[src/rtl/memwb_stage_skid.sv]
// MEM/WB pipeline stage with valid/ready handshake and 2-entry skid buffer.
// Holds load data, ALU result, rd and writeback control for the WB stage.
module memwb_stage_skid #(
  parameter int XLEN          = 64,
  parameter int RD_W          = 5,
  parameter int CTRL_W        = 2,
  parameter bit ZERO_REG_KILL = 1'b1
) (
  input  logic              clk,
  input  logic              reset,
  input  logic              flush,
  input  logic              in_valid,
  output logic              in_ready,
  input  logic [XLEN-1:0]   in_read_data,
  input  logic [XLEN-1:0]   in_alu_result,
  input  logic [RD_W-1:0]   in_rd,
  input  logic [CTRL_W-1:0] in_ctrl,
  output logic              out_valid,
  input  logic              out_ready,
  output logic [XLEN-1:0]   out_read_data,
  output logic [XLEN-1:0]   out_alu_result,
  output logic [RD_W-1:0]   out_rd,
  output logic [CTRL_W-1:0] out_ctrl,
  output logic [XLEN-1:0]   out_wb_data,
  output logic              out_regwrite
);

  localparam logic [1:0] S_EMPTY = 2'd0;
  localparam logic [1:0] S_ONE   = 2'd1;
  localparam logic [1:0] S_TWO   = 2'd2;

  logic [1:0]        r_state;
  logic [XLEN-1:0]   r_m_rdata;
  logic [XLEN-1:0]   r_m_alu;
  logic [RD_W-1:0]   r_m_rd;
  logic [CTRL_W-1:0] r_m_ctrl;
  logic [XLEN-1:0]   r_s_rdata;
  logic [XLEN-1:0]   r_s_alu;
  logic [RD_W-1:0]   r_s_rd;
  logic [CTRL_W-1:0] r_s_ctrl;

  logic              w_accept;
  logic              w_consume;
  logic              w_kill;
  logic [CTRL_W-1:0] w_in_ctrl;

  assign in_ready  = (r_state != S_TWO);
  assign out_valid = (r_state != S_EMPTY);
  assign w_accept  = in_valid & in_ready;
  assign w_consume = out_valid & out_ready;
  assign w_kill    = ZERO_REG_KILL & (in_rd == '0);

  // Writes to x0 are neutralised before they are stored
  always_comb begin
    w_in_ctrl    = in_ctrl;
    w_in_ctrl[0] = in_ctrl[0] & ~w_kill;
  end

  always_ff @(posedge clk) begin
    if (!reset) begin
      r_state   <= S_EMPTY;
      r_m_rdata <= '0;
      r_m_alu   <= '0;
      r_m_rd    <= '0;
      r_m_ctrl  <= '0;
      r_s_rdata <= '0;
      r_s_alu   <= '0;
      r_s_rd    <= '0;
      r_s_ctrl  <= '0;
    end else if (flush) begin
      r_state <= S_EMPTY;
    end else begin
      unique case (r_state)
        S_EMPTY: begin
          if (w_accept) begin
            r_m_rdata <= in_read_data;
            r_m_alu   <= in_alu_result;
            r_m_rd    <= in_rd;
            r_m_ctrl  <= w_in_ctrl;
            r_state   <= S_ONE;
          end
        end
        S_ONE: begin
          if (w_accept && w_consume) begin
            r_m_rdata <= in_read_data;
            r_m_alu   <= in_alu_result;
            r_m_rd    <= in_rd;
            r_m_ctrl  <= w_in_ctrl;
          end else if (w_accept) begin
            r_s_rdata <= in_read_data;
            r_s_alu   <= in_alu_result;
            r_s_rd    <= in_rd;
            r_s_ctrl  <= w_in_ctrl;
            r_state   <= S_TWO;
          end else if (w_consume) begin
            r_state <= S_EMPTY;
          end
        end
        S_TWO: begin
          if (w_consume) begin
            r_m_rdata <= r_s_rdata;
            r_m_alu   <= r_s_alu;
            r_m_rd    <= r_s_rd;
            r_m_ctrl  <= r_s_ctrl;
            r_state   <= S_ONE;
          end
        end
        default: r_state <= S_EMPTY;
      endcase
    end
  end

  assign out_read_data  = r_m_rdata;
  assign out_alu_result = r_m_alu;
  assign out_rd         = r_m_rd;
  assign out_ctrl       = r_m_ctrl;
  assign out_wb_data    = r_m_ctrl[1] ? r_m_rdata : r_m_alu;
  assign out_regwrite   = out_valid & r_m_ctrl[0];

endmodule

[config.mk]
export PLATFORM = ihp-sg13g2
export DESIGN_NAME = memwb_stage_skid
export DESIGN_NICKNAME = d
export VERILOG_FILES = /design/src/rtl/memwb_stage_skid.sv
export SDC_FILE = /design/constraint.sdc
export NUM_CORES = 1
export LEC_CHECK = 0
export BUFFER_PORTS_ARGS = -buffer_cell sg13g2_buf_2
export CORE_MARGIN = 30
export CORE_UTILIZATION = 56
export DETAILED_ROUTE_END_ITERATION = 8
export PLACE_DENSITY = 0.83
export SLEW_MARGIN = 5
export SYNTH_ARGS = -nofsm -noshare
export SYNTH_HDL_FRONTEND = slang
export SYNTH_SLANG_ARGS = --single-unit
export TNS_END_PERCENT = 20
[constraint.sdc]
create_clock -name clk -period 1.48 [get_ports clk]
set_input_delay 0.074 -clock clk [delete_from_list [all_inputs] [get_ports clk]]
set_output_delay 0.074 -clock clk [all_outputs]
set_load 0.005 [all_outputs]
==> reports/qor.yml, run 1 <==
outcome: "completed"
slowest_delay_ns: 0.39
grt_usage: 0.118
drive_gt1_frac: 0.187
clk_pin_slew_worst_paths_ns: 0.03
totalWireLength_um: 70900
clk_latency_ns: 0.31
rsz0062_at_grt: "true"
drtIter0Drc: 895
timing.final.crit_share: 0.946
setup_violations: 0
firstDrtPassIters: 4
dp.cells: 2168
grt_pass1_vias: 13800
cp.required_ns: 1.65
hp-class: "in -> reg"
timing.final.hold_violations: 0
maxSlewHeadroom: 0.900
cts.sinks: 272
dp_slack_ns: 0.0921
max_freq_ghz: 0.714
synth_seq_cells: 272
min_period_ns: 1.40
grt.overflow.total: 0
area_growth_pct: 35.1
crit_path_start_kind: "primary input"
arrival_ns: 1.57
peakVddDrop_v: 0.0138
tightest_slew_ns: 0.251
initial_core_util: 0.566
synth_cells: 1455
finalClockSkew_ns: 0.00856
setup_slack_ns: 0.0796
pin_count: 342
die_w_um: 277
vias_per_cell: 5.88
path_max_fanout: 8
metal3_wirelength_um: 27600
nNetsFinal: 2489
floorplan.core_area_mm2: 0.0466
ant_nets: 0
grt_max_degree: 9
grt_pass1_wl_um: 105000
tapCellCount: 0
syn_avg_cell_area_um2: 18.1
synth.cell_area_mm2: 0.0264
p_leak_nw: 989
tns_ns: 0
cts_tree: "done"
clk_path_buf_depth: 3
dieArea_mm2: 0.0768
cts_buffers: 43
cts_setup_buffers: 0
drc_errors: 0
antenna_found_initial: 0
rows: 57
crit_path_end_kind: "flip-flop"
p_per_area_mw_per_mm2: 518
fp.dieH_um: 277
yosysSeqAreaShare: 0.505
dp_hpwl_um: 51800
ys_types: 26
slew_violations: 0
wl_metal2_um: 38700
h-tree-depth: 3
io_buffers: 341
crit_type: "in -> reg"
cts_root_buffer: "buf_8"
drv_fanout: 0
diodes: 0
ys_warn_count: 1
instances_no_fill: 2353
worstPathCellList: "dlygate4sd3_1, buf_2, nand2b_1, nor3_2, buf_2, buf_8, buf_1, buf_1, nand2b_1, a21oi_1"
gp_congestion: 0.602
crit_path_top_delay_cell: "dlygate4sd3_1"
wl_metal4_um: 4550
wl_per_cell_um: 30.1
vias: 13800
whs_ns: 0.0495
drv_cap: 0
## cells in the mapped netlist
cell type / instances / area share
nand2b_2: 1 / 0.00055
nand3_1: 2 / 0.00069
nor2b_2: 1 / 0.00048
inv_1: 4 / 0.00082
buf_4: 14 / 0.0077
and2_1: 2 / 0.00069
or2_1: 2 / 0.00069
nor3_2: 1 / 0.00062
nand4_1: 134 / 0.055
tiehi: 1 / 0.00027
o21ai_1: 136 / 0.047
a21oi_1: 139 / 0.048
nor3_1: 1 / 0.00034
dfrbpq_1: 272 / 0.50
nand3b_1: 1 / 0.00048
nand2_1: 272 / 0.075
mux2_1: 198 / 0.14
buf_16: 6 / 0.010
nor4_1: 1 / 0.00041
inv_2: 1 / 0.00027
buf_1: 55 / 0.015
nand2b_1: 138 / 0.047
buf_8: 41 / 0.037
nor2b_1: 2 / 0.00069
a221oi_1: 1 / 0.00055
buf_2: 29 / 0.010
## path summary, 6_finish.rpt
path	from	cells past startpoint	slack, ns	endpoint
hold reg to reg	r_s_rdata[7]$_SDFFE_PN0P_	2	0.30	r_s_rdata[7]$_SDFFE_PN0P_
hold / removal	in_valid	4	0.05	r_state[0]$_SDFFE_PP0P_
setup / recovery	out_ready	10	0.08	r_s_rdata[50]$_SDFFE_PN0P_
setup reg to reg	r_state[1]$_SDFFE_PP0P_	7	0.09	out_alu_result[58]$_SDFFE_PN0P_
## placed cells by master, fill, tap and decap left out
master           n
buf_2          366
nand2_1        272
tiehi          272
dfrbpq_1       270
buf_1          202
mux2_1         198
a21oi_1        139
nand2b_1       138
o21ai_1        136
dlygate4sd3_1  136
nand4_1        134
buf_16          40
buf_8           19
buf_4            9
inv_1            4
or2_1            2
nor2b_1          2
and2_1           2
nand3_1          2
dfrbpq_2         2
nor2b_2          1
inv_2            1
nand2b_2         1
nand3b_1         1
nor4_1           1
a221oi_1         1
nor3_2           1
nor3_1           1
## state kept, by name, summed over array words and instances, names as in the netlist
signal	cells
r_s_rdata	64
r_state	2
r_s_alu	64
r_s_ctrl	2
out_alu_result	64
r_s_rd	5
out_rd	5
out_read_data	64
out_ctrl	2
## timing repair
| item | 4_1_cts | 5_1_grt |
|---|---|---|
| hold buffers | 136 | 0 |
| endpoints found under the setup margin | 0 | 29 |
| resized for setup | 0 | 8 |
| hold endpoints to repair | 137 | 0 |
## power by group
group,internal [mW],total [mW],switching (mW)
clock network,4.36,6.60,2.24
registers,10.2,10.4,0.126
logic,0.773,1.54,0.764
## critical path: cells and delay by family
family / cells / cell delay, ns
and+or+nand+nor: 3 / 0.40
buffers and inverters: 6 / 1.03
AOI/OAI and AO/OA: 1 / 0.06
## per-stage QoR
stage / power (mW) / util / cell area (µm²)
detailed placement: 11.7 / 0.673 / 31400
global placement: 11.6 / 0.673 / 31400
finish: 18.5 / 0.765 / 35700
floorplan: 11.1 / - / 28400
global route: 18.9 / 0.765 / 35700
CTS: 18.4 / 0.764 / 35700
## logic make-up after synthesis
| family | synth area share |
|---|---|
| AO/OA/AOI/OAI | 0.0950 |
| buffers and inverters | 0.0808 |
| flip-flops | 0.505 |
| multiplexers | 0.136 |
| other | 0.000275 |
| AND/OR/NAND/NOR | 0.183 |
## final cells by class
| type | instances | area, µm² |
|---|---|---|
| tie | 272 | 1970 |
| timing repair buffer | 723 | 7370 |
| inverter | 5 | 29.0 |
| fill | 1789 | 11000 |
| sequential | 272 | 13300 |
| multi-input combinational | 1032 | 10900 |
| clock buffer | 49 | 2030 |
## per-layer routing
metal,track usage,share of wire,vias up
Metal2,0.315,0.55,6422
Metal3,0.164,0.39,594
Metal5,0,0,-
Metal4,0.00884,0.064,0
Metal1,-,-,6819
No activity file was read; power rests on OpenSTA's default activity.
==> run 2, diff against run 1 <==
==> constraint.sdc (replaced) <==
create_clock -name clk -period 1.6 [get_ports clk]
set_input_delay 0.08 -clock clk [delete_from_list [all_inputs] [get_ports clk]]
set_output_delay 0.08 -clock clk [all_outputs]
set_load 0.005 [all_outputs]
==> reports/qor.yml, run 2 (synthesized netlist as in run 1, its figures left out) <==
outcome: "completed"
seq_power_share: 0.558  # -0.002
crit_path_start_kind: "primary input"
maxSlewHeadroom: 0.894  # -0.00528
area_growth_pct: 34.7
grt_usage: 0.119  # +0.000768
wl_metal2_um: 38200  # -1.4%
internal-power_mw: 14.2  # -7.6%
timing.final.crit_share: 0.910
floorplan.core_area_mm2: 0.0466  # unchanged
tightest_slew_ns: 0.265  # +0.0132 ns
cts_buffers: 43  # unchanged
pin_count: 342  # unchanged
whs_ns: 0.0719  # +0.0224 ns
r2r_slack_ns: 0.17  # +0.08 ns
fin_util: 0.763  # -0.00198
dieArea_mm2: 0.0768  # unchanged
cts_root_buffer: "buf_8"
worstPathBufferInverterCount: 6  # unchanged
fillers: 1839  # +2.8%
cts.sinks: 272  # unchanged
tns_ns: 0  # unchanged
grt_pass1_vias: 13900  # +0.072%
rsz0062_at_grt: "false"
fp.dieH_um: 277  # unchanged
grt_pass1_wl_um: 105000  # -0.17%
dp_hpwl_um: 52100  # +0.53%
sw_frac_of_total: 0.172  # +0.00284
holdPathEnd: "r_state[0]$_SDFFE_PP0P_"
cpMostUsedCell: "buf_2"
cts_setup_buffers: 0  # unchanged
final_cell_mix: "buf_2 (364), nand2_1 (272), dfrbpq_1 (272), tiehi (272), buf_1 (204)"
finalClockSkew_ns: 0.0106  # +0.00209 ns
wl_per_cell_um: 30.3  # +0.55%
cts_tree: "done"
crit_path_end_kind: "flip-flop"
setup_violations: 0  # unchanged
mostFrequentLayoutCell: "buf_2"
drc_errors: 0  # unchanged
vias_per_cell: 5.94  # +1.1%
initial_core_util: 0.566  # unchanged
die_w_um: 277  # unchanged
hp-start: "in_valid"
min_period_ns: 1.46
tapCellCount: 0  # unchanged
diodes: 0  # unchanged
drtIter0Drc: 1025  # +15%
clk_path_buf_depth: 3  # unchanged
worstHoldPathCells: 4  # unchanged
r2r-end: "out_read_data[41]$_SDFFE_PN0P_"
crit_path_top_delay_cell: "dlygate4sd3_1"
reg2reg_depth: 7  # unchanged
seq_area_mm2: 0.0133  # about the same
clock_power_share: 0.359  # +0.002
path_delay_family: "buffers and inverters"
routed.top_layer: "Metal5"
multiInputGateArea_mm2: 0.0109  # unchanged
grt_max_degree: 9  # unchanged
vias: 14000  # +0.89%
ant_nets: 0  # unchanged
crit_type: "in -> reg"
totalWireLength_um: 71200  # +0.38%
p_leak_nw: 982  # -0.68%
clk_pin_slew_worst_paths_ns: 0.03  # about the same
cp.required_ns: 1.78  # +0.13 ns
peakVddDrop_v: 0.00764  # -44%
arrival_ns: 1.63  # +0.06 ns
path_max_fanout: 8  # unchanged
antenna_found_initial: 0  # unchanged
drv_fanout: 0  # unchanged
p_switching_mw: 2.95  # -5.7%
gp_congestion: 0.597  # -0.76%
clk_latency_ns: 0.31  # about the same
pwr-share-comb: 0.082  # about the same
slowest_delay_ns: 0.38  # about the same
drive_gt1_frac: 0.184  # -0.00309
rows: 57  # unchanged
drv_cap: 0  # unchanged
slew_violations: 0  # unchanged
p_per_area_mw_per_mm2: 482  # -7.0%
r2r_start: "r_state[1]$_SDFFE_PP0P_"
io_buffers: 341  # unchanged
nNetsFinal: 2485  # -0.16%
max_freq_ghz: 0.686
firstDrtPassIters: 5  # +1
worstPathCellList: "dlygate4sd3_1, buf_2, nand2b_1, nor3_2, buf_2, buf_2, buf_2, buf_1, nand2_1, a21oi_1"
metal3_wirelength_um: 28200  # +2.1%
grt.overflow.total: 0  # unchanged
timing.final.hold_violations: 0  # unchanged
hp-class: "in -> reg"
wl_metal4_um: 4780  # +5.0%
h-tree-depth: 3  # unchanged
-- run 2: cell count changes in the layout (fill, tap and decap cells not counted), sizes merged --
| cell | previous run | this run |
|---|---|---|
| buf | 636 | 632 |
-- run 2: worst reg2reg max path: cells and delay by family, from the launching register on --
family                 cells  stage delay [ns]
buffers and inverters      3             0.40
AO/OA/AOI/OAI              1             0.12
AND/OR/NAND/NOR            2             0.35
multiplexers               1             0.19
flip-flops                 1             0.23
-- run 2: routing by layer --
metal | up-vias | GRT usage
Metal4 | 2 | 0.0103
Metal2 | 6562 | 0.312
Metal5 | - | 0
Metal3 | 579 | 0.168
Metal1 | 6815 | -
-- run 2: cell type report --
type	count	area share
flip-flops and latches	272	0.375
multi-input cells	1032	0.307
repair buffers	719	0.205
clock buffers	49	0.0570
tie cells	272	0.0555
inverters	5	0.000816
-- run 2: worst max-delay path by stage --
| stage | slack (ns) | cells after the start | from | end |
|---|---|---|---|---|
| after floorplan | 0.52 | 9 | r_state[1]$_SDFFE_PP0P_ | out_alu_result[54]$_SDFFE_PN0P_ |
| after global routing | 0.01 | 7 | r_state[0]$_SDFFE_PP0P_ | r_s_alu[57]$_SDFFE_PN0P_ |
| after detailed placement | 0.17 | 7 | r_state[0]$_SDFFE_PP0P_ | r_s_alu[36]$_SDFFE_PN0P_ |
| final | 0.14 | 10 | out_ready | r_s_rdata[8]$_SDFFE_PN0P_ |
| after global placement | 0.24 | 7 | r_state[0]$_SDFFE_PP0P_ | r_s_alu[8]$_SDFFE_PN0P_ |
| after CTS | 0.13 | 9 | out_ready | r_s_alu[57]$_SDFFE_PN0P_ |
-- run 2: repair_timing --
action,4_1_cts,5_1_grt
endpoints found under the setup margin,0,1
resized for setup,0,1
hold endpoints to repair,137,0
hold buffers,136,0
-- run 2: through the flow --
step / worst slack [ns] / std cells / power, mW / cell area [µm²]
global route: 0.0132 / 2349 / 17.5 / 35600
finish: 0.143 / 2349 / 17.1 / 35600
detailed placement: 0.173 / 2164 / 10.8 / 31300
CTS: 0.132 / 2349 / 17.1 / 35600
global placement: 0.245 / 2164 / 10.7 / 31300
floorplan: 0.520 / 1726 / 10.3 / 28400
-- run 2: power groups by stage --
stage,combinational (mW),sequential [mW],clock (mW)
6_report,1.41,9.57,6.16
5_1_grt,1.53,9.58,6.42
4_1_cts,1.37,9.57,6.13
3_5_place_dp,1.14,9.64,0
3_3_place_gp,1.11,9.63,0
2_1_floorplan,0.687,9.60,0
==> run 3, diff against run 2 <==
--- a/config.mk
+++ b/config.mk
@@ -5,11 +5,12 @@
 export SDC_FILE = /design/constraint.sdc
 export NUM_CORES = 1
 export LEC_CHECK = 0
-export BUFFER_PORTS_ARGS = -buffer_cell sg13g2_buf_2
 export CORE_MARGIN = 30
-export CORE_UTILIZATION = 56
+export CORE_UTILIZATION = 57
 export DETAILED_ROUTE_END_ITERATION = 8
-export PLACE_DENSITY = 0.83
+export DONT_BUFFER_PORTS = 1
+export GPL_TIMING_DRIVEN = 0
+export PLACE_DENSITY = 0.79
 export SLEW_MARGIN = 5
 export SYNTH_ARGS = -nofsm -noshare
 export SYNTH_HDL_FRONTEND = slang
==> constraint.sdc (replaced) <==
create_clock -name clk -period 1.2 [get_ports clk]
set_input_delay 0.06 -clock clk [delete_from_list [all_inputs] [get_ports clk]]
set_output_delay 0.06 -clock clk [all_outputs]
set_load 0.005 [all_outputs]
==> reports/qor.yml, run 3 (synthesized netlist as in run 1, its figures left out) <==
pin_count: 342  # unchanged
vias: 14100  # +1.3%
cts_root_buffer: "buf_8"
max_freq_ghz: 0.723
drc_errors: 0  # unchanged
instances_no_fill: 2098  # -11%
maxSlewHeadroom: 0.869  # -0.0254
drv_fanout: 0  # unchanged
mostFrequentLayoutCell: "tiehi"
design_area_mm2: 0.0375  # +5.4%
initial_core_util: 0.581  # +0.0153
setup_violations: 252  # +252
cts_tree: "done"
clk_latency_ns: 0.31  # about the same
rows: 56  # -1.8%
clk_path_buf_depth: 3  # unchanged
setup_slack_ns: -0.183  # -0.326 ns
cts.sinks: 272  # unchanged
tightest_slew_ns: 0.328  # +0.0636 ns
grt_pass1_wl_um: 114000  # +8.2%
grt.overflow.total: 0  # unchanged
startpoint: "r_state[1]$_SDFFE_PP0P_"
drtIter0Drc: 1073  # +4.7%
vias_per_cell: 6.74  # +13%
timing.final.crit_share: 1.15
antenna_found_initial: 0  # unchanged
crit_end: "out_read_data[27]$_SDFFE_PN0P_"
floorplan.core_area_mm2: 0.0454  # -2.6%
tapCellCount: 0  # unchanged
grt_pass1_vias: 13300  # -4.2%
hp-start: "in_read_data[11]"
clk_pin_slew_worst_paths_ns: 0.03  # about the same
r2r-end: "out_read_data[27]$_SDFFE_PN0P_"
drv_cap: 0  # unchanged
p_total_mw: 23.2  # +35%
cp.required_ns: 1.36  # -0.42 ns
path_max_fanout: 8  # unchanged
fp.dieH_um: 275  # -0.69%
min_period_ns: 1.38
dp_hpwl_um: 57100  # +9.7%
timing.final.hold_violations: 0  # unchanged
drive_gt1_frac: 0.178  # -0.00612
grt_usage: 0.133  # +0.0142
peakVddDrop_v: 0.0254  # +230%
worstHoldPathCells: 3  # -1
outcome: "finished, violations left"
hp-class: "in -> reg"
wl_per_cell_um: 40.5  # +34%
io_buffers: 0  # -100%
dp.cells: 1864  # -14%
dieArea_mm2: 0.0757  # -1.4%
crit_path_end_kind: "flip-flop"
reg2reg_depth: 9  # +2
die_w_um: 275  # -0.69%
firstDrtPassIters: 5  # unchanged
placed_area_mm2: 0.0294  # -6.2%
final_cell_mix: "tiehi (272), dfrbpq_1 (269), nand2_1 (220), mux2_1 (196), dlygate4sd3_1 (140)"
slew_violations: 0  # unchanged
area_growth_pct: 42.0
fin_util: 0.825  # +0.0628
arrival_ns: 1.54  # -0.09 ns
crit_type: "reg -> reg"
crit_path_start_kind: "flip-flop"
grt_max_degree: 11  # +2
cts_buffers: 43  # unchanged
rsz0062_at_grt: "true"
r2r_slack_ns: -0.18  # -0.35 ns
ant_nets: 0  # unchanged
p_per_area_mw_per_mm2: 620  # +29%
h-tree-depth: 3  # unchanged
nNetsFinal: 2234  # -10%
r2r_start: "r_state[1]$_SDFFE_PP0P_"
totalWireLength_um: 84900  # +19%
gp_congestion: 0.604  # +1.1%
p_leak_nw: 921  # -6.3%
failed_checks: "negative setup slack"
finalClockSkew_ns: 0.00642  # -0.00423 ns
diodes: 0  # unchanged
==> run 3: changes by cell type in the layout (fill, tap and decap cells not counted), sizes merged <==
cell	delta
dlygate4sd3	+4
buf	-255
==> run 3: how the worst min path moves through the flow <==
stage | end | slack (ns)
after floorplan | r_s_alu[63]$_SDFFE_PN0P_ | 0.16
after global placement | r_s_alu[42]$_SDFFE_PN0P_ | 0.17
after detailed placement | r_s_rdata[54]$_SDFFE_PN0P_ | 0.17
after CTS | out_alu_result[25]$_SDFFE_PN0P_ | 0.002
after global routing | out_read_data[11]$_SDFFE_PN0P_ | 0.02
final | out_read_data[11]$_SDFFE_PN0P_ | 0.04
==> run 3: timing repair <==
item,CTS,global route
endpoints found under the setup margin,333,320
hold buffers,138,2
setup buffers,29,19
gates resized for setup,307,177
pin swaps,62,59
endpoints found under the hold margin,268,2
==> run 3: power breakdown <==
group,switching [mW],internal [mW],total (mW)
sequential,0.212,12.6,12.8
clock,2.89,5.37,8.27
combinational,1.03,1.11,2.14
total,4.13,19.1,23.2
==> run 3: area by class of cell <==
| cell class | instances | area [µm²] |
|---|---|---|
| Tie cell | 272 | 1970 |
| Buffer | 140 | 2590 |
| Inverter | 5 | 32.7 |
| Multi-Input combinational cell | 1032 | 11400 |
| Clock buffer | 49 | 2030 |
| Sequential cell | 272 | 13300 |
| Fill cell | 1402 | 7930 |
| Timing Repair Buffer | 328 | 6110 |
==> run 3: critical path, stage by stage (launching register included) <==
cell and delay [ns]:
dfrbpq_2 0.20, nand2b_2 0.12, o21ai_1 0.16, buf_8 0.13, buf_1 0.09, buf_8 0.09, buf_8 0.07, buf_8 0.08
nand4_1 0.18, o21ai_1 0.10
==> run 3: routing by layer <==
metal	vias to the layer above	share of wire	wire length, µm	GRT usage
Metal5	-	0.00085	72	0
Metal4	17	0.083	7080	0.00640
Metal2	6958	0.51	43100	0.342
Metal3	831	0.41	34700	0.199
Metal1	6336	-	-	-
==> run 3: per-stage QoR <==
stage          setup TNS [ns]  setup WS [ns]  hold WS, ns
6_report               -22.69         -0.183       0.0376
5_1_grt                -42.32         -0.256       0.0205
4_1_cts                 -8.77         -0.139      0.00174
3_5_place_dp          -220.51          -1.21        0.171
3_3_place_gp           -18.07         -0.342        0.168
2_1_floorplan               0          0.120        0.163
